This design was run with modified .lib files in place of the original ASAP7 PDK's. Gate delays, capacitances and power were changed (see the excerpt below), so these are not the results of the original ASAP7. The PDK's .lef, .gds and wire RC files are unchanged.

[config.mk]
export PLATFORM = asap7
export DESIGN_NAME = fan_speed_commander_flat
export DESIGN_NICKNAME = d
export VERILOG_FILES = /design/src/rtl/fan_speed_commander_pkg.sv /design/src/rtl/fan_speed_commander_if.sv /design/src/rtl/fan_speed_commander_timer.sv /design/src/rtl/fan_speed_commander.sv /design/src/flat_wrapper.sv
export SDC_FILE = /design/constraint.sdc
export NUM_CORES = 1
export LEC_CHECK = 0
export BUFFER_PORTS_ARGS = -buffer_cell BUFx2_ASAP7_75t_R
export CORE_MARGIN = 1
export CORE_UTILIZATION = 63
export CORNER = TC
export CTS_CLUSTER_SIZE = 20
export DETAILED_ROUTE_END_ITERATION = 8
export GPL_TIMING_DRIVEN = 0
export MAX_ROUTING_LAYER = M5
export PLACE_DENSITY_LB_ADDON = 0.25
export SLEW_MARGIN = 20
export SYNTH_ARGS = -nofsm -noshare
export SYNTH_HDL_FRONTEND = slang
export SYNTH_HIERARCHICAL = 1
export SYNTH_MINIMUM_KEEP_SIZE = 0
export SYNTH_SLANG_ARGS = --single-unit
export TC_NLDM_LIB_FILES = /design/modified/asap7sc7p5t_AO_RVT_TT_nldm_211120.lib /design/modified/asap7sc7p5t_INVBUF_RVT_TT_nldm_220122.lib /design/modified/asap7sc7p5t_OA_RVT_TT_nldm_211120.lib /design/modified/asap7sc7p5t_SIMPLE_RVT_TT_nldm_211120.lib /design/modified/asap7sc7p5t_SEQ_RVT_TT_nldm_220123.lib
[constraint.sdc]
# times in ps, capacitances in fF
create_clock -name clk -period 473 [get_ports clk]
set_input_delay 94.6 -clock clk [delete_from_list [all_inputs] [get_ports clk]]
set_output_delay 94.6 -clock clk [all_outputs]
set_load 0.5 [all_outputs]
[src/rtl/fan_speed_commander_pkg.sv]
// ============================================================================
// Module   : fan_pkg
// Brief    : Shared speed codes and commander FSM state encoding.
// Revision : 1.0 - initial release
// ============================================================================
`default_nettype none

package fan_pkg;

    localparam int SPEED_W = 2;

    typedef logic [SPEED_W-1:0] speed_t;

    localparam speed_t SPD_OFF  = 2'b00;
    localparam speed_t SPD_LOW  = 2'b01;
    localparam speed_t SPD_MED  = 2'b10;
    localparam speed_t SPD_HIGH = 2'b11;

    typedef enum logic [2:0] {
        ST_IDLE     = 3'd0,
        ST_PULSE    = 3'd1,
        ST_WAIT_ACK = 3'd2,
        ST_GAP      = 3'd3,
        ST_DONE     = 3'd4,
        ST_ERR      = 3'd5
    } state_t;

endpackage

`default_nettype wire

[src/rtl/fan_speed_commander_if.sv]
// ============================================================================
// Module   : fan_speed_commander_if
// Brief    : Target-speed valid/ready request channel into the commander.
// Revision : 1.0 - initial release
// ============================================================================
`default_nettype none

interface fan_speed_commander_if #(
    parameter int SPEED_W = 2
);
    logic               target_valid;
    logic               target_ready;
    logic [SPEED_W-1:0] target_speed;

    modport master (
        output target_valid,
        output target_speed,
        input  target_ready
    );

    modport slave (
        input  target_valid,
        input  target_speed,
        output target_ready
    );
endinterface

`default_nettype wire

[src/rtl/fan_speed_commander_timer.sv]
// ============================================================================
// Module   : fan_cmd_timer
// Brief    : Loadable down-counter; o_expired is high while the count is zero.
// Revision : 1.0 - initial release
// ============================================================================
`default_nettype none

module fan_cmd_timer #(
    parameter int WIDTH = 5
) (
    input  wire logic             clk,
    input  wire logic             reset,
    input  wire logic             i_load,
    input  wire logic [WIDTH-1:0] i_value,
    output logic                  o_expired
);

    logic [WIDTH-1:0] r_count;

    always_ff @(posedge clk) begin
        if (reset) begin
            r_count <= '0;
        end else if (i_load) begin
            r_count <= i_value;
        end else if (r_count != '0) begin
            r_count <= r_count - WIDTH'(1);
        end
    end

    assign o_expired = (r_count == '0);

endmodule

`default_nettype wire

[src/rtl/fan_speed_commander.sv]
// ============================================================================
// Module   : fan_speed_commander
// Brief    : Steps the fan regulator to a requested speed with spaced,
//            feedback-checked up/down pulses. Optional abort: FAN_CMD_ABORT_EN.
// Revision : 1.0 - initial release
// ============================================================================
`default_nettype none

module fan_speed_commander #(
    parameter int SPEED_W        = 2,
    parameter int MAX_SPEED      = 3,
    parameter int GAP_CYCLES     = 4,
    parameter int TIMEOUT_CYCLES = 16
) (
    input  wire logic               clk,
    input  wire logic               reset,
    fan_speed_commander_if.slave    req,
    input  wire logic [SPEED_W-1:0] fan_speed_in,
`ifdef FAN_CMD_ABORT_EN
    input  wire logic               abort,
`endif
    output logic                    up_out,
    output logic                    down_out,
    output logic                    busy,
    output logic                    done,
    output logic                    error
);

    import fan_pkg::*;

    localparam int c_cnt_max = (GAP_CYCLES > TIMEOUT_CYCLES) ? GAP_CYCLES : TIMEOUT_CYCLES;
    localparam int c_cnt_w   = $clog2(c_cnt_max + 1);
    localparam logic [SPEED_W-1:0] c_max_spd = SPEED_W'(MAX_SPEED);
    localparam logic [SPEED_W-1:0] c_one     = SPEED_W'(1);

    state_t             r_state;
    logic [SPEED_W-1:0] r_tgt;
    logic [SPEED_W-1:0] r_expected;
    logic [SPEED_W-1:0] r_prev;
    logic               r_up;
    logic               r_down;
    logic               r_busy;
    logic               r_done;
    logic               r_error;

    logic [SPEED_W-1:0] w_req_spd;
    logic               w_ack;
    logic               w_at_tgt;
    logic               w_abort;
    logic               w_tmr_load;
    logic [c_cnt_w-1:0] w_tmr_value;
    logic               w_tmr_expired;

    assign w_req_spd = (req.target_speed > c_max_spd) ? c_max_spd : req.target_speed;
    assign w_ack     = (fan_speed_in == r_expected);
    assign w_at_tgt  = (fan_speed_in == r_tgt);

`ifdef FAN_CMD_ABORT_EN
    assign w_abort = abort && (r_state != ST_IDLE) && (r_state != ST_DONE);
`else
    assign w_abort = 1'b0;
`endif

    // Timeout window opens with each pulse; the gap window opens on a good intermediate step.
    assign w_tmr_load  = (r_state == ST_PULSE) ||
                         ((r_state == ST_WAIT_ACK) && w_ack && !w_at_tgt);
    assign w_tmr_value = (r_state == ST_PULSE) ? c_cnt_w'(TIMEOUT_CYCLES)
                                               : c_cnt_w'(GAP_CYCLES);

    fan_cmd_timer #(
        .WIDTH (c_cnt_w)
    ) u_timer (
        .clk       (clk),
        .reset     (reset),
        .i_load    (w_tmr_load),
        .i_value   (w_tmr_value),
        .o_expired (w_tmr_expired)
    );

    always_ff @(posedge clk) begin
        if (reset) begin
            r_state    <= ST_IDLE;
            r_tgt      <= '0;
            r_expected <= '0;
            r_prev     <= '0;
            r_up       <= 1'b0;
            r_down     <= 1'b0;
            r_busy     <= 1'b0;
            r_done     <= 1'b0;
            r_error    <= 1'b0;
        end else begin
            r_up   <= 1'b0;
            r_down <= 1'b0;
            r_done <= 1'b0;
            if (w_abort) begin
                r_state <= ST_IDLE;
                r_busy  <= 1'b0;
                r_done  <= 1'b1;
                r_error <= 1'b0;
            end else begin
                case (r_state)
                    ST_IDLE: begin
                        if (req.target_valid) begin
                            r_tgt   <= w_req_spd;
                            r_error <= 1'b0;
                            r_busy  <= 1'b1;
                            r_state <= (w_req_spd == fan_speed_in) ? ST_DONE : ST_PULSE;
                        end
                    end
                    ST_PULSE: begin
                        // Direction is re-decided from live feedback, so a boundary is never overrun.
                        r_prev <= fan_speed_in;
                        if (r_tgt > fan_speed_in) begin
                            r_up       <= 1'b1;
                            r_expected <= fan_speed_in + c_one;
                            r_state    <= ST_WAIT_ACK;
                        end else if (r_tgt < fan_speed_in) begin
                            r_down     <= 1'b1;
                            r_expected <= fan_speed_in - c_one;
                            r_state    <= ST_WAIT_ACK;
                        end else begin
                            r_state <= ST_DONE;
                        end
                    end
                    ST_WAIT_ACK: begin
                        if (w_ack) begin
                            r_state <= w_at_tgt ? ST_DONE : ST_GAP;
                        end else if ((fan_speed_in != r_prev) || w_tmr_expired) begin
                            r_state <= ST_ERR;
                        end
                    end
                    ST_GAP: begin
                        if (w_tmr_expired) begin
                            r_state <= ST_PULSE;
                        end
                    end
                    ST_DONE: begin
                        r_done  <= 1'b1;
                        r_busy  <= 1'b0;
                        r_state <= ST_IDLE;
                    end
                    ST_ERR: begin
                        r_done  <= 1'b1;
                        r_error <= 1'b1;
                        r_busy  <= 1'b0;
                        r_state <= ST_IDLE;
                    end
                    default: begin
                        r_busy  <= 1'b0;
                        r_state <= ST_IDLE;
                    end
                endcase
            end
        end
    end

    assign req.target_ready = (r_state == ST_IDLE);
    assign up_out           = r_up;
    assign down_out         = r_down;
    assign busy             = r_busy;
    assign done             = r_done;
    assign error            = r_error;

endmodule

`default_nettype wire

[src/flat_wrapper.sv]
// flat-port wrapper written by rule: the top's interface ports become plain ports
module fan_speed_commander_flat import fan_pkg::*;
#(
    parameter int SPEED_W        = 2,
    parameter int MAX_SPEED      = 3,
    parameter int GAP_CYCLES     = 4,
    parameter int TIMEOUT_CYCLES = 16
)
  (clk, reset, fan_speed_in, up_out, down_out, busy, done, error, req_target_valid, req_target_speed, req_target_ready);
  fan_speed_commander_if #(.SPEED_W(SPEED_W)) req_i ();
  input  wire logic clk;
  input  wire logic reset;
  input  wire logic [SPEED_W-1:0] fan_speed_in;
  output logic up_out;
  output logic down_out;
  output logic busy;
  output logic done;
  output logic error;
  input wire logic [$bits(req_i.target_valid)-1:0] req_target_valid;
  input wire logic [$bits(req_i.target_speed)-1:0] req_target_speed;
  output wire logic [$bits(req_i.target_ready)-1:0] req_target_ready;
  assign req_i.target_valid = req_target_valid;
  assign req_i.target_speed = req_target_speed;
  assign req_target_ready = req_i.target_ready;
  fan_speed_commander #(.SPEED_W(SPEED_W), .MAX_SPEED(MAX_SPEED), .GAP_CYCLES(GAP_CYCLES), .TIMEOUT_CYCLES(TIMEOUT_CYCLES)) u_core (.clk(clk), .reset(reset), .req(req_i), .fan_speed_in(fan_speed_in), .up_out(up_out), .down_out(down_out), .busy(busy), .done(done), .error(error));
endmodule
[asap7_excerpts/config.mk]
# Excerpt of asap7/config.mk
# A value set with ?= is a default, which the design's own settings replace.
export DONT_USE_CELLS          = *x1p*_ASAP7* *xp*_ASAP7*
export DONT_USE_CELLS          += SDF* ICG*
export MIN_ROUTING_LAYER       ?= M2
export MIN_CLK_ROUTING_LAYER   ?= M4
export MAX_ROUTING_LAYER       ?= M7
[asap7_excerpts/tech.lef]
# Excerpt of asap7/lef/asap7_tech_1x_201209.lef
LAYER M2
  TYPE ROUTING ;
  DIRECTION HORIZONTAL ;
  WIDTH 0.018 ;
  PITCH 0.045 0.036 ;
END M2
LAYER M3
  TYPE ROUTING ;
  DIRECTION VERTICAL ;
  PITCH 0.036 ;
  WIDTH 0.018 ;
END M3
LAYER M4
  TYPE ROUTING ;
  DIRECTION HORIZONTAL ;
  PITCH 0.048 ;
  WIDTH 0.024 ;
END M4
LAYER M5
  TYPE ROUTING ;
  DIRECTION VERTICAL ;
  PITCH 0.048 ;
  WIDTH 0.024 ;
END M5
LAYER M6
  TYPE ROUTING ;
  DIRECTION HORIZONTAL ;
  PITCH 0.064 ;
  WIDTH 0.032 ;
END M6
LAYER M7
  TYPE ROUTING ;
  DIRECTION VERTICAL ;
  PITCH 0.064 ;
  WIDTH 0.032 ;
  TYPE ROUTING ;
  DIRECTION VERTICAL ;
END M7
# Excerpt of asap7/lef/asap7sc7p5t_28_R_1x_220121a.lef
SITE asap7sc7p5t
  CLASS CORE ;
  SIZE 0.054 BY 0.270 ;
END asap7sc7p5t
[asap7_excerpts/setRC.tcl]
# Excerpt of asap7/setRC.tcl
# Resistance in kohm and capacitance in fF, per um of wire. Final timing uses extracted values instead.
set_layer_rc -layer M2 -resistance 4.62311E-02 -capacitance 1.84542E-01
set_layer_rc -layer M3 -resistance 3.63251E-02 -capacitance 1.53955E-01
set_layer_rc -layer M4 -resistance 2.03083E-02 -capacitance 1.89434E-01
set_layer_rc -layer M5 -resistance 1.93005E-02 -capacitance 1.71593E-01
set_layer_rc -layer M6 -resistance 1.18619E-02 -capacitance 1.76146E-01
set_layer_rc -layer M7 -resistance 1.25311E-02 -capacitance 1.47030E-01
set_wire_rc -signal -resistance 3.23151E-02 -capacitance 1.73323E-01
set_wire_rc -clock -resistance 5.13971E-02 -capacitance 1.44549E-01
[asap7_excerpts/modified/cells.lib]
/* Modified .lib (not the original ASAP7 values) */
/* Excerpt of the modified library that the flow read. It holds, for a selection of cell families,
   the type with the most instances after synthesis (run 1). It also covers part of the worst setup
   path after synthesis (run 1). Delay tables are given for some arcs of that path, cut to the rows
   and columns near its slews and loads. Of an arc's conditions, only those that set its delay on
   the path are kept. Further tables are examples, with their first few index points only. Units and
   nominal conditions, the same in each file, are given once. Everything else is left out. */
/* /design/modified/asap7sc7p5t_AO_RVT_TT_nldm_211120.lib (modified) */
library (asap7sc7p5t_AO_RVT_TT_nldm_211120) {
  delay_model : table_lookup;
  capacitive_load_unit (1,ff);
  leakage_power_unit : "1pW";
  time_unit : "1ps";
  voltage_unit : "1V";
  input_threshold_pct_fall : 50;
  input_threshold_pct_rise : 50;
  nom_voltage : 0.7;
  output_threshold_pct_fall : 50;
  output_threshold_pct_rise : 50;
  slew_lower_threshold_pct_fall : 10;
  slew_lower_threshold_pct_rise : 10;
  slew_upper_threshold_pct_fall : 90;
  slew_upper_threshold_pct_rise : 90;
  lu_table_template (delay_template_7x7_x1) {
    variable_1 : input_net_transition;
    variable_2 : total_output_net_capacitance;
  }
  cell (AOI21x1_ASAP7_75t_R) {
    area : 0.11664;
    leakage_power () {
      value : 68.5579;
    }
    pin (Y) {
      direction : output;
      function : "(!A1 * !B) + (!A2 * !B)";
      timing () {
        related_pin : "A2";
        timing_sense : negative_unate;
        timing_type : combinational;
        cell_rise (delay_template_7x7_x1) {
          index_1 ("5, 10");
          index_2 ("0.36, 0.72");
          values ( \
            "7.58199, 8.81792", \
            "8.7763, 9.99724" \
          );
        }
      }
    }
    pin (A1) {
      direction : input;
      capacitance : 0.745388;
    }
    pin (A2) {
      direction : input;
      capacitance : 0.645404;
    }
    pin (B) {
      direction : input;
      capacitance : 0.760028;
    }
  }
}
/* /design/modified/asap7sc7p5t_INVBUF_RVT_TT_nldm_220122.lib (modified) */
library (asap7sc7p5t_INVBUF_RVT_TT_nldm_211120) {
  lu_table_template (delay_template_7x7_x1) {
    variable_1 : input_net_transition;
    variable_2 : total_output_net_capacitance;
  }
  power_lut_template (power_template_7x7_x1) {
    variable_1 : input_transition_time;
    variable_2 : total_output_net_capacitance;
  }
  cell (BUFx6f_ASAP7_75t_R) {
    area : 0.1458;
    leakage_power () {
      value : 360.159;
    }
    pin (Y) {
      direction : output;
      function : "A";
      timing () {
        related_pin : "A";
        timing_sense : positive_unate;
        timing_type : combinational;
        cell_fall (delay_template_7x7_x1) {
          index_1 ("5, 10");
          index_2 ("5.76, 11.52");
          values ( \
            "16.2939, 19.6777", \
            "17.9426, 21.3332" \
          );
        }
      }
      internal_power () {
        related_pin : "A";
        rise_power (power_template_7x7_x1) {
          index_1 ("5, 10, 20");
          index_2 ("2.88, 5.76");
          values ( \
            "0.345496, 0.361147", \
            "0.338384, 0.35291", \
            "0.328421, 0.340528" \
          );
        }
      }
    }
    pin (A) {
      direction : input;
      capacitance : 1.02244;
    }
  }
  cell (INVx1_ASAP7_75t_R) {
    area : 0.04374;
    leakage_power () {
      value : 30.6953;
    }
    pin (Y) {
      direction : output;
      function : "!A";
      timing () {
        related_pin : "A";
        timing_sense : negative_unate;
        timing_type : combinational;
        cell_rise (delay_template_7x7_x1) {
          index_1 ("5, 10, 20");
          index_2 ("0.72, 1.44, 2.88");
          values ( \
            "6.00922, 8.56189, 13.5507", \
            "7.56844, 10.1058, 15.0622", \
            "10.0861, 13.2837, 18.4132" \
          );
        }
      }
    }
    pin (A) {
      direction : input;
      capacitance : 0.52074;
    }
  }
}
/* /design/modified/asap7sc7p5t_OA_RVT_TT_nldm_211120.lib (modified) */
library (asap7sc7p5t_OA_RVT_TT_nldm_211120) {
  lu_table_template (delay_template_7x7_x1) {
    variable_1 : input_net_transition;
    variable_2 : total_output_net_capacitance;
  }
  cell (OA211x2_ASAP7_75t_R) {
    area : 0.11664;
    leakage_power () {
      value : 76.0541;
    }
    pin (Y) {
      direction : output;
      function : "(A1 * B * C) + (A2 * B * C)";
      timing () {
        related_pin : "A1";
        timing_sense : positive_unate;
        timing_type : combinational;
        cell_rise (delay_template_7x7_x1) {
          index_1 ("5, 10");
          index_2 ("1.44, 2.88, 5.76");
          values ( \
            "20.3184, 23.5519, 28.9507", \
            "21.4066, 24.6443, 30.0366" \
          );
        }
      }
    }
    pin (A1) {
      direction : input;
      capacitance : 0.405116;
    }
    pin (A2) {
      direction : input;
      capacitance : 0.429034;
    }
    pin (B) {
      direction : input;
      capacitance : 0.326864;
    }
    pin (C) {
      direction : input;
      capacitance : 0.335697;
    }
  }
}
/* /design/modified/asap7sc7p5t_SIMPLE_RVT_TT_nldm_211120.lib (modified) */
library (asap7sc7p5t_SIMPLE_RVT_TT_nldm_211120) {
  lu_table_template (delay_template_7x7_x1) {
    variable_1 : input_net_transition;
    variable_2 : total_output_net_capacitance;
  }
  power_lut_template (power_template_7x7_x1) {
    variable_1 : input_transition_time;
    variable_2 : total_output_net_capacitance;
  }
  cell (AND2x2_ASAP7_75t_R) {
    area : 0.08748;
    leakage_power () {
      value : 71.8973;
    }
    pin (Y) {
      direction : output;
      function : "(A * B)";
    }
    pin (A) {
      direction : input;
      capacitance : 0.483326;
    }
    pin (B) {
      direction : input;
      capacitance : 0.526322;
    }
  }
  cell (AND5x1_ASAP7_75t_R) {
    area : 0.11664;
    pin (Y) {
      direction : output;
      function : "(A * B * C * D * E)";
      timing () {
        related_pin : "E";
        timing_sense : positive_unate;
        timing_type : combinational;
        cell_fall (delay_template_7x7_x1) {
          index_1 ("20, 40");
          index_2 ("5.76, 11.52");
          values ( \
            "22.1106, 31.3828", \
            "25.5265, 34.8023" \
          );
        }
      }
    }
    pin (A) {
      direction : input;
      capacitance : 0.515454;
    }
    pin (B) {
      direction : input;
      capacitance : 0.467662;
    }
    pin (C) {
      direction : input;
      capacitance : 0.466734;
    }
    pin (D) {
      direction : input;
      capacitance : 0.468173;
    }
    pin (E) {
      direction : input;
      capacitance : 0.505024;
    }
  }
  cell (MAJx2_ASAP7_75t_R) {
    area : 0.13122;
    leakage_power () {
      value : 121.917;
    }
    pin (Y) {
      direction : output;
      function : "(A * B) + (A * C) + (B * C)";
      timing () {
        related_pin : "A";
        timing_sense : positive_unate;
        timing_type : combinational;
        cell_rise (delay_template_7x7_x1) {
          index_1 ("5, 10");
          index_2 ("1.44, 2.88");
          values ( \
            "18.7536, 22.0814", \
            "20.0302, 23.3513" \
          );
        }
      }
    }
    pin (A) {
      direction : input;
      capacitance : 0.579689;
    }
    pin (B) {
      direction : input;
      capacitance : 1.09388;
    }
    pin (C) {
      direction : input;
      capacitance : 0.93024;
    }
  }
  cell (NAND2x1_ASAP7_75t_R) {
    area : 0.08748;
    leakage_power () {
      value : 65.6896;
    }
    pin (Y) {
      direction : output;
      function : "(!A) + (!B)";
      timing () {
        related_pin : "A";
        timing_sense : negative_unate;
        timing_type : combinational;
        cell_fall (delay_template_7x7_x1) {
          index_1 ("5, 10");
          index_2 ("2.88, 5.76");
          values ( \
            "11.3957, 18.2378", \
            "12.5396, 19.3837" \
          );
        }
      }
      internal_power () {
        related_pin : "B";
        rise_power (power_template_7x7_x1) {
          index_1 ("5, 10, 20");
          index_2 ("0.72, 1.44, 2.88");
          values ( \
            "0.114398, 0.118949, 0.122634", \
            "0.109898, 0.113463, 0.117587", \
            "0.105445, 0.108158, 0.112268" \
          );
        }
      }
    }
    pin (A) {
      direction : input;
      capacitance : 0.742637;
    }
    pin (B) {
      direction : input;
      capacitance : 0.742748;
    }
  }
  cell (NOR2x1_ASAP7_75t_R) {
    area : 0.08748;
    leakage_power () {
      value : 77.139;
    }
    pin (Y) {
      direction : output;
      function : "(!A * !B)";
      timing () {
        related_pin : "A";
        timing_sense : negative_unate;
        timing_type : combinational;
        cell_rise (delay_template_7x7_x1) {
          index_1 ("5, 10, 20");
          index_2 ("0.72, 1.44, 2.88");
          values ( \
            "6.55228, 8.53302, 12.4351", \
            "7.6138, 9.61018, 13.5326", \
            "9.2992, 11.5207, 15.4641" \
          );
        }
      }
    }
    pin (A) {
      direction : input;
      capacitance : 1.04141;
    }
    pin (B) {
      direction : input;
      capacitance : 1.05787;
    }
  }
  cell (OR2x2_ASAP7_75t_R) {
    area : 0.08748;
    leakage_power () {
      value : 117.145;
    }
    pin (Y) {
      direction : output;
      function : "(A) + (B)";
      timing () {
        related_pin : "B";
        timing_sense : positive_unate;
        timing_type : combinational;
        cell_fall (delay_template_7x7_x1) {
          index_1 ("5, 10, 20");
          index_2 ("1.44, 2.88");
          values ( \
            "19.3292, 22.2531", \
            "20.4839, 23.3941", \
            "23.2234, 26.1342" \
          );
        }
      }
    }
    pin (A) {
      direction : input;
      capacitance : 0.456045;
    }
    pin (B) {
      direction : input;
      capacitance : 0.468688;
    }
  }
  cell (TIELOx1_ASAP7_75t_R) {
    area : 0.04374;
    leakage_power () {
      value : 1.60592;
    }
    pin (L) {
      direction : output;
      function : "0";
    }
  }
  cell (XOR2x2_ASAP7_75t_R) {
    area : 0.16038;
    leakage_power () {
      value : 196.222;
    }
    pin (Y) {
      direction : output;
      function : "(A * !B) + (!A * B)";
      timing () {
        related_pin : "B";
        timing_sense : negative_unate;
        timing_type : combinational;
        when : "A";
        cell_rise (delay_template_7x7_x1) {
          index_1 ("10, 20, 40");
          index_2 ("1.44, 2.88, 5.76");
          values ( \
            "20.5649, 22.8393, 26.7332", \
            "22.6436, 24.9177, 28.8232", \
            "26.1694, 28.483, 32.386" \
          );
        }
      }
    }
    pin (A) {
      direction : input;
      capacitance : 0.745878;
    }
    pin (B) {
      direction : input;
      capacitance : 0.787345;
    }
  }
}
/* /design/modified/asap7sc7p5t_SEQ_RVT_TT_nldm_220123.lib (modified) */
library (asap7sc7p5t_SEQ_RVT_TT_nldm_220123) {
  lu_table_template (delay_template_7x7) {
    variable_1 : input_net_transition;
    variable_2 : total_output_net_capacitance;
  }
  power_lut_template (passive_power_template_7x1) {
    variable_1 : input_transition_time;
  }
  cell (DFFHQNx1_ASAP7_75t_R) {
    area : 0.2916;
    leakage_power () {
      value : 179.195;
    }
    pin (QN) {
      direction : output;
      function : "IQN";
      timing () {
        related_pin : "CLK";
        timing_sense : non_unate;
        timing_type : rising_edge;
        cell_rise (delay_template_7x7) {
          index_1 ("5, 10");
          index_2 ("0.72, 1.44");
          values ( \
            "35.6331, 39.3365", \
            "36.9446, 40.6522" \
          );
        }
      }
    }
    pin (CLK) {
      direction : input;
      capacitance : 0.327568;
      internal_power () {
        when : "(!D * !QN)";
        fall_power (passive_power_template_7x1) {
          index_1 ("5, 10, 20");
          values ( \
            "0.378732, 0.376467, 0.372574" \
          );
        }
      }
    }
    pin (D) {
      direction : input;
      capacitance : 0.385587;
    }
    ff (IQN,IQNN) {
      clocked_on : "CLK";
      next_state : "!D";
    }
  }
}
# results with the modified .lib
==> The excerpt's cells in the synthesized netlist (run 1) <==
{ "synth_cell_usage": {"columns": ["cell_type", "n", "total_area_um2"], "rows": [
  ["DFFHQNx1", 19, 5.540],
  ["INVx1", 14, 0.612],
  ["BUFx6f", 12, 1.750],
  ["NAND2x1", 10, 0.875],
  ["AOI21x1", 6, 0.700],
  ["AND2x2", 6, 0.525],
  ["OR2x2", 6, 0.525],
  ["OA211x2", 5, 0.583],
  ["XOR2x2", 4, 0.642],
  ["AND5x1", 4, 0.467],
  ["NOR2x1", 4, 0.350],
  ["MAJx2", 2, 0.262],
  ["TIELOx1", 1, 0.044],
  ["other types (22)", 50, 5.905],
  ["total", 143, 18.779]
]} }

==> Worst setup path after synthesis (run 1), arc by arc <==
No wires, ideal clock.
{ "synth_launch": {"kind": "input-to-reg", "input_arrival_ps": 94.6} }
{ "synth_arcs": {"columns": ["cell_type", "pins", "edge_in_out", "input_transition_ps", "output_load_fF", "cell_delay_ps", "out_arrival_ps"], "rows": [
  ["BUFx6f", "A to Y", "fall to fall", 0.0, 7.38, 15.6, 110.2],
  ["XOR2x2", "B to Y", "fall to rise", 11.8, 1.58, 21.2, 131.4],
  ["NAND2x1", "A to Y", "rise to fall", 8.1, 4.19, 15.2, 146.6],
  ["AND5x1", "E to Y", "fall to fall", 23.9, 1.20, 15.4, 162.0],
  ["OR2x2", "B to Y", "fall to fall", 6.1, 1.02, 18.7, 180.7],
  ["BUFx6f", "A to Y", "fall to fall", 8.3, 6.41, 17.8, 198.5],
  ["OR2x2", "B to Y", "fall to fall", 10.8, 0.38, 18.6, 217.1],
  ["AO21x1", "B to Y", "fall to fall", 6.6, 0.64, 18.0, 235.0],
  ["AOI21x1", "A2 to Y", "fall to rise", 8.4, 0.39, 8.5, 243.5]
]} }
{ "synth_path_end": {"arrival_time_ps": 243.5, "required_ps": 458.4, "slack_ps": 214.9} }

# results with the modified .lib
==> out/results.tsv, run 1 <==
metric	value	unit
tightest_slew	43.0	ps
syn2layout_area_growth	12.1	%
postLayoutCellArea	21.1	um2
postPlaceCellArea	20.8	um2
peakVddDrop	4930	uV
crit_buf_inv	4	
synth-simple-area-share	24.0	%
dpl.cell_count	194	
core-area	27.7	um2
synth_comb_area_leader	simple AND/OR/NAND/NOR gates	
synth-seq-cells	19	
grt_pass1_wl	514	um
outcome	completed	
max_stage_delay	24	ps
netlist_instances	143	
grt_util_all_layers	8.82	%
rsz0062_at_grt	no	
cts_root_buf	BUFx2	
p_leak	13.6	nW
gp_congestion	0.515	
fp-row-count	19	
synthFlopType	DFFHQNx1	
syn_avg_cell_area	0.131	um2
cts_tree	done	
finClkSkew	4.04	ps
cts_setup_buffers	0	
wl_per_cell	1.45	um
fin_crit	246	ps
crit_required	504	ps
htree_levels	1	
num_antenna_cells	0	
power	0.214	mW
route.detailed.drc	0	
io_buffers	11	
criticalPathCategory	in2reg	
nets	168	
period_share	51.9	%
synth_cell_type_count	35	
cts_inserted_buffers	3	
die_area	55.6	um2
gr-total-overflow	0	
clock-sinks	19	
slew_violations	0	
slew_headroom	86.6	%
final_common_cell	DFFHQNx1	
grt_pass1_vias	1217	
clkLatencyLatePin	39	ps
start_util	67.8	%
slowest_stage	AND5x1	
crit_fanout	10	
setup_violations	0	
fillCellCount	157	
synthXorXnorAreaFrac	8.00	%
io_pins	13	
yosysWarnings	34	
dr.pass1.iters	2	
path_cells	BUFx2 -> BUFx6f -> XOR2x2 -> NAND2x1 -> AND5x1 -> OR2x2 -> BUFx6f -> AND2x2 -> AO32x1 -> BUFx3	
mostFrequentLayoutCells	19 x DFFHQNx1, 16 x BUFx2, 14 x INVx1, 12 x BUFx6f, 10 x NAND2x1	
ctsResizeCount	0	
hold_viol	0	
vias	1208	
die_h	7.46	um
clockBufferDepth	2	
start_kind	input port	
layout.cells.non_filler	198	
final_layout_size_suffix_gt1_share	43.8	%
drv_cap	0	
grt_max_degree	12	
dpl.hpwl	233	um
finalWirelength	288	um
antenna_left	0	
yosysSeqAreaShare	29.5	%
async_reset_ff_share	0	%
p_per_area	10200	nW/um2
synth_compound_area_share	19.6	%
die_x	7.46	um
synthAdderAreaFrac	1.40	%
critPathArrivalTime	276	ps
path_clk_slew	27	ps
hold_path_class	reg2reg	
synth.cell_area	18.8	um2
vias_per_cell	6.10	
crit_family	simple AND/OR/NAND/NOR gates	
drt_iter0_drc	44	
tns	0	ps
worst_path_most_repeated_cell	BUFx6f	
end_kind	register	
regArea	5.54	um2
fmaxAchievable	4.07	GHz
multi_input_area	9.96	um2
cts_hold_buf	0	
synth_stat cells (5+ instances only):
cell type | n | area, um2
OR2x2 | 6 | 0.525
INVx1 | 14 | 0.612
AND2x2 | 6 | 0.525
OA211x2 | 5 | 0.583
NAND2x1 | 10 | 0.875
AOI21x1 | 6 | 0.700
DFFHQNx1 | 19 | 5.54
OR3x1 | 5 | 0.437
BUFx6f | 12 | 1.75
AND3x1 | 5 | 0.437
final timing paths:
kind / from / depth (start not counted) / end / slack (ps)
worst max-delay path: fan_speed_in[0] / 10 / u_core/u_timer/r_count[2] / 227
worst min-delay path: u_core/r_expected[1] / 1 / u_core/r_expected[1] / 46
worst max register to register: u_core/r_state[1] / 10 / u_core/u_timer/r_count[2] / 262
worst min register to register: u_core/r_expected[1] / 1 / u_core/r_expected[1] / 46
worst register-to-register path, stage by stage, from the launching register on:
cell	delay, ps
DFFHQNx1	42
BUFx6f	19
INVx2	8
OR3x1	26
BUFx6f	20
INVx8	10
OR2x2	17
BUFx6f	17
AND2x2	11
AO32x1	20
BUFx3	15
power by group:
part | internal, mW | switching (mW)
clock | 0.00500 | 0.0122
combinational | 0.0687 | 0.0661
sequential | 0.0503 | 0.0116
total | 0.124 | 0.0898
layer usage:
layer | GRT usage [%] | share of wire [%] | vias to the layer above | wire [um]
M1 | - | - | 497 | -
M2 | 14.7 | 39 | 660 | 112
M3 | 15.0 | 55 | 40 | 158
M4 | 1.38 | 3.5 | 11 | 10
M5 | 1.48 | 2.4 | 0 | 7
M6 | - | 0 | 0 | 0
M7 | - | 0 | - | 0
cell families (layout without fill, tap and decap cells):
| group | after synthesis | after routing |
|---|---|---|
| compound gates | 29 | 29 |
| simple gates | 46 | 46 |
| xor+xnor | 9 | 9 |
| flops | 19 | 19 |
| fa+ha+maj | 2 | 2 |
| other cells | 1 | 3 |
| buf+inv | 37 | 52 |
registers in the layout (all words and copies together), names as in the netlist:
signal,count
u_core/busy,1
u_core/done,1
u_core/down_out,1
u_core/error,1
u_core/r_expected,2
u_core/r_prev,2
u_core/r_state,3
u_core/r_tgt,2
u_core/u_timer/r_count,5
u_core/up_out,1
cell type report:
cell class	instances	share of cell area [%]
tie cells	3	0.623
multi-input cells	86	47.3
repair buffers	11	3.81
flip-flops and latches	19	26.3
clock inverters	1	0.277
clock buffers	3	1.04
well taps	38	5.26
plain buffers	18	10.7
inverters	19	4.71
through the flow:
stage | setup WS [ps] | util, % | hold WS [ps]
6_report | 227 | 76.0 | 46.2
5_1_grt | 226 | 76.0 | 48.3
4_1_cts | 229 | 76.0 | 46.4
3_5_place_dp | 186 | 75.0 | 46.5
3_3_place_gp | 188 | 75.0 | 45.5
2_1_floorplan | 215 | - | 43.7
No activity file was read; power rests on OpenSTA's default activity.
==> run 2: changes to the inputs <==
- CORE_UTILIZATION: 63 -> 59
- clock period: 473 -> 230 ps (I/O delays scaled with it)
# results with the modified .lib
==> run 2 against run 1 <==
Worst setup slack worse by 210 ps; clock-buffer cell count stayed put; utilization is 5.7 points lower; highest routed layer unchanged.
==> out/results.tsv, run 2 (same netlist as run 1, synthesis figures left out) <==
metric	value	unit	change
slew_headroom	86.2	%	-0.39 points
cts_setup_buffers	0		unchanged
worst_path_most_repeated_cell	BUFx3		
postLayoutCellArea	21.1	um2	+0.28%
power_switching	0.181	mW	+100%
path_clk_slew	26	ps	about the same
finClkSkew	3.43	ps	-0.613 ps
worstHoldPathCells	2		+1
dpl.hpwl	217	um	-6.7%
m2Wirelength	108	um	-3.6%
outcome	completed		
ctsResizeCount	0		unchanged
finalWirelength	274	um	-4.9%
syn2layout_area_growth	12.4	%	
grt_util_all_layers	8.30	%	-0.52 points
fillCellCount	161		+2.5%
gr-total-overflow	0		unchanged
die_h	7.64	um	+2.4%
antenna_left	0		unchanged
clock-sinks	19		unchanged
p_clk_share	8.1	%	about the same
comb_power_share	62.8	%	-0.2 points
final_layout_size_suffix_gt1_share	43.8	%	unchanged
end_kind	register		
mostFrequentLayoutCells	19 x DFFHQNx1, 16 x BUFx2, 14 x INVx1, 12 x BUFx6f, 10 x NAND2x1		
io_buffers	11		unchanged
drv_cap	0		unchanged
largestRegisters	u_core/u_timer/r_count: 5 flops, u_core/r_state: 3 flops		
core-area	30.0	um2	+8.4%
period_share	91.8	%	
final_common_cell	DFFHQNx1		
slowest_stage	DFFHQNx1		
cts_tree	done		
path_cells	BUFx3 -> XOR2x2 -> NAND2x1 -> AND5x1 -> OR2x2 -> BUFx6f -> AND2x2 -> AO32x1 -> BUFx3		
fmaxAchievable	4.74	GHz	
die_area	58.4	um2	+4.9%
start_kind	register		
reg2reg_to	u_core/u_timer/r_count[2]		
r2r_cells	9		-1
postPlaceCellArea	20.8	um2	+0.28%
peakVddDrop	13100	uV	+170%
dr_wl_m4	12	um	+20%
htree_levels	1		unchanged
cts_hold_buf	0		unchanged
vias_per_cell	5.71		-6.4%
crit_family	simple AND/OR/NAND/NOR gates		
swShare	41.6	%	-0.44 points
grt_max_degree	12		unchanged
wl_per_cell	1.37	um	-5.8%
fp-row-count	20		+1
slew_violations	0		unchanged
hold_start	reset		
fin_crit	211	ps	
critPathArrivalTime	241	ps	-36 ps
cts_root_buf	BUFx2		
nets	168		unchanged
tightest_slew	44.2	ps	+1.26 ps
grt_pass1_wl	486	um	-5.4%
p_leak	13.6	nW	unchanged
clockBufferDepth	2		unchanged
whs_endpoint	u_core/u_timer/r_count[4]		
vias	1142		-5.5%
start_util	62.5	%	-5.3 points
cts_inserted_buffers	3		unchanged
crit_required	259	ps	-244 ps
crit_fanout	10		unchanged
hold_viol	0		unchanged
die_x	7.64	um	+2.4%
drt_iter0_drc	27		-39%
dr.pass1.iters	2		unchanged
crit_buf_inv	3		-1
dr_wl_m3	146	um	-7.6%
num_antenna_cells	0		unchanged
io_pins	13		unchanged
r2r_start	u_core/r_tgt[1]		
clkLatencyLatePin	39	ps	about the same
p_int	0.255	mW	+110%
layout.cells.non_filler	200		+1.0%
p_per_area	20700	nW/um2	+100%
grt_pass1_vias	1179		-3.1%
rrSetupSlack	19	ps	-243 ps
dpl.cell_count	196		+1.0%
seq_power_share	29.1	%	about the same
gp_congestion	0.573		+11%
route.detailed.drc	0		unchanged
regMostFlops	u_core/u_timer/r_count		
max_stage_delay	40	ps	+16 ps
largest_reg_flops	5		unchanged
hold_path_class	in2reg		
setup_violations	0		unchanged
rsz0062_at_grt	no		
criticalPathCategory	reg2reg		
## run 2: cell counts in the layout (fill, tap and decap cells not counted)
Identical to the previous run, type by type.
## run 2: cell type report
class / instances / area (um2) / area share [%]
tie cells: 3 / 0.131 / 0.622
clock buffers: 3 / 0.219 / 1.04
flip-flops and latches: 19 / 5.54 / 26.2
plain buffers: 18 / 2.25 / 10.6
clock inverters: 1 / 0.0583 / 0.276
well taps: 40 / 1.17 / 5.52
repair buffers: 11 / 0.802 / 3.80
multi-input cells: 86 / 9.96 / 47.2
inverters: 19 / 0.991 / 4.70
## run 2: metrics by stage
step           hold WS [ps]  TNS, ps  setup WS (ps)  utilization [%]  power (mW)
2_1_floorplan          41.9        0           20.5                -       0.370
3_3_place_gp           45.5    -8.97          -7.39             69.4       0.400
3_5_place_dp           45.3    -12.2          -9.39             69.4       0.405
4_1_cts                27.9        0           19.8             70.3       0.439
5_1_grt                28.2        0           12.8             70.3       0.458
6_report               26.6        0           18.9             70.3       0.436
## run 2: how the worst max path moves through the flow
stage                               start                   endpoint  slack (ps)  cells past startpoint
final                     u_core/r_tgt[1]  u_core/u_timer/r_count[2]          19                      9
after global routing      u_core/r_tgt[1]  u_core/u_timer/r_count[4]          13                      9
after CTS                 u_core/r_tgt[1]  u_core/u_timer/r_count[2]          20                      9
after detailed placement  fan_speed_in[0]  u_core/u_timer/r_count[4]          -9                     10
after global placement    fan_speed_in[0]  u_core/u_timer/r_count[4]          -7                     10
after floorplan           fan_speed_in[0]  u_core/u_timer/r_count[4]          20                      9
## run 2: per-layer routing
metal  GRT usage [%]  up-vias  part of all wire, %
M7                 -        -                    0
M6                 -        0                    0
M5              2.31        0                  2.6
M4              1.63       10                  4.4
M3              13.5       44                   53
M2              13.5      595                   39
M1                 -      493                    -
## run 2: power groups by stage
stage,sequential [mW],combinational [mW],clock [mW]
global placement,0.129,0.270,0
floorplan,0.127,0.243,0
finish,0.127,0.274,0.0351
detailed placement,0.130,0.274,0
CTS,0.127,0.276,0.0355
global route,0.129,0.290,0.0381
==> run 3: changes to the inputs <==
- BUFFER_PORTS_ARGS: -buffer_cell BUFx2_ASAP7_75t_R -> not set
- CORE_UTILIZATION: 59 -> 62
- DONT_BUFFER_PORTS: not set -> 1
# results with the modified .lib
==> run 3 against run 2 <==
Worst setup slack better by 2.2 ps; largest power group unchanged; via count shrank 3.0%; fmax is 1.1% higher; clock skew down 0.56 ps; worst hold slack got worse by 24 ps; combinational power is 4% lower; non-clock buffer count decreased by 10; sequential share of layout area grew 0.92 points; total power fell by 2.2%; cell area shrank 3.4%.
==> out/results.tsv, run 3 (same netlist as run 1, synthesis figures left out) <==
metric	value	unit	change
num_antenna_cells	0		unchanged
power	0.427	mW	-2.2%
fillCellCount	169		+5.0%
antenna_left	0		unchanged
die_h	7.50	um	-1.8%
drv_cap	0		unchanged
dr.pass1.iters	3		+1
final_layout_size_suffix_gt1_share	40.0	%	-3.7 points
cts_root_buf	BUFx2		
syn2layout_area_growth	8.62	%	
slowest_stage	DFFHQNx1		
hold_viol	0		unchanged
drt_iter0_drc	27		unchanged
fmaxAchievable	4.79	GHz	+1.1%
start_kind	register		
vias_per_cell	5.83		+2.1%
reg2reg_to	u_core/u_timer/r_count[4]		
dpl.hpwl	206	um	-5.1%
grt_pass1_vias	1103		-6.4%
mostFrequentLayoutCells	19 x DFFHQNx1, 14 x INVx1, 12 x BUFx6f, 10 x NAND2x1, 7 x BUFx2		
grt_max_degree	11		-1
r2r_cells	10		+1
peakVddDrop	10800	uV	-18%
die_x	7.50	um	-1.8%
criticalPathCategory	reg2reg		
period_share	90.8	%	-0.97 points
grt_util_all_layers	8.08	%	-0.22 points
outcome	completed		
crit_fanout	10		unchanged
path_clk_slew	24	ps	-2 ps
setup_violations	0		unchanged
rsz0062_at_grt	no		
cts_inserted_buffers	3		unchanged
grt_pass1_wl	470	um	-3.3%
core-area	29.5	um2	-1.9%
finish.utilization	69.3	%	-1.0 points
clock-sinks	19		unchanged
start_util	63.8	%	+1.2 points
r2r_start	u_core/r_state[2]		
route.detailed.drc	0		unchanged
critPathLaunch	u_core/r_state[2]		
wl_per_cell	1.39	um	+1.4%
regMostFlops	u_core/u_timer/r_count		
hold_path_class	in2reg		
tightest_slew	41.9	ps	-2.35 ps
finClkSkew	2.87	ps	-0.559 ps
largest_reg_flops	5		unchanged
clockBufferDepth	2		unchanged
cts_tree	done		
worst_path_most_repeated_cell	BUFx6f		
fp-row-count	20		unchanged
gp_congestion	0.570		-0.45%
rrSetupSlack	21	ps	+2 ps
path_cells	BUFx6f -> INVx2 -> OR3x1 -> BUFx6f -> INVx8 -> OR2x2 -> BUFx6f -> OR2x2 -> AO21x1 -> AOI21x1		
slew_headroom	86.9	%	+0.73 points
swShare	41.0	%	-0.53 points
gr-total-overflow	0		unchanged
comb_power_share	62.0	%	-0.8 points
cts_setup_buffers	0		unchanged
finalWirelength	264	um	-3.6%
ctsResizeCount	0		unchanged
critPathArrivalTime	237	ps	-4 ps
htree_levels	1		unchanged
p_leak	12.8	nW	-5.8%
slew_violations	0		unchanged
clkLatencyLatePin	37	ps	-2 ps
vias	1108		-3.0%
worstHoldPathCells	1		-1
whs_endpoint	u_core/u_timer/r_count[4]		
fin_crit	209	ps	-2.22 ps
die_area	56.3	um2	-3.6%
crit_required	258	ps	-2 ps
end_kind	register		
p_per_area	20900	nW/um2	+1.2%
final_common_cell	DFFHQNx1		
p_clk_share	8.2	%	about the same
max_stage_delay	41	ps	about the same
largestRegisters	u_core/u_timer/r_count: 5 flops, u_core/r_state: 3 flops		
hold_start	reset		
io_buffers	0		-11
cts_hold_buf	1		+1
power_switching	0.175	mW	-3.5%
tns	0	ps	unchanged
p_int	0.251	mW	-1.3%
seq_power_share	29.8	%	+0.7 points
nets	158		-6.0%
io_pins	13		unchanged
run 3: changes by cell type in the layout (fill, tap and decap cells not counted):
cell,before,now
INVx2,5,4
BUFx2,16,7
run 3: per-stage QoR:
step                setup WS (ps)  hold WS [ps]  instances  area, um2
floorplan                    20.5          41.9        145       18.9
global placement             12.9          42.6        185       20.0
detailed placement           11.6          43.0        185       20.0
CTS                          22.4          1.32        190       20.4
global route                 13.9         0.466        190       20.4
finish                       21.1          2.43        190       20.4
run 3: cell type report:
| cell class | instances | area [um2] | share of cell area, % |
|---|---|---|---|
| Sequential cell | 19 | 5.54 | 27.2 |
| Tie cell | 3 | 0.131 | 0.643 |
| Tap cell | 40 | 1.17 | 5.72 |
| Buffer | 18 | 2.25 | 11.0 |
| Timing Repair Buffer | 1 | 0.0729 | 0.357 |
| Multi-Input combinational cell | 86 | 9.96 | 48.8 |
| Inverter | 19 | 0.991 | 4.86 |
| Clock buffer | 4 | 0.292 | 1.43 |
run 3: how the worst max path moves through the flow:
stage | slack (ps) | end | cells after the start
2_1_floorplan | 20 | u_core/u_timer/r_count[4] | 9
3_3_place_gp | 13 | u_core/u_timer/r_count[4] | 9
3_5_place_dp | 12 | u_core/u_timer/r_count[4] | 9
4_1_cts | 22 | u_core/u_timer/r_count[4] | 10
5_1_grt | 14 | u_core/u_timer/r_count[4] | 10
6_report | 21 | u_core/u_timer/r_count[4] | 10
run 3: power by group through the flow:
stage	sequential [mW]	clock [mW]	combinational, mW
final	0.127	0.0351	0.264
after global routing	0.129	0.0391	0.280
after CTS	0.127	0.0363	0.266
after detailed placement	0.130	0	0.265
after global placement	0.129	0	0.261
after floorplan	0.127	0	0.243
run 3: critical path: cells and delay by family (launching register included):
family	cells	cell delay, ps
flops	1	41
compound gates	2	28
simple gates	3	54
buf+inv	5	72
run 3: layer usage:
layer	GRT usage [%]	routed length (um)	part of all wire (%)	vias to the layer above
M5	1.11	5	1.9	0
M7	-	0	0	-
M3	12.9	139	53	39
M4	2.76	21	8.0	6
M6	-	0	0	0
M2	13.3	98	37	588
M1	-	-	-	475
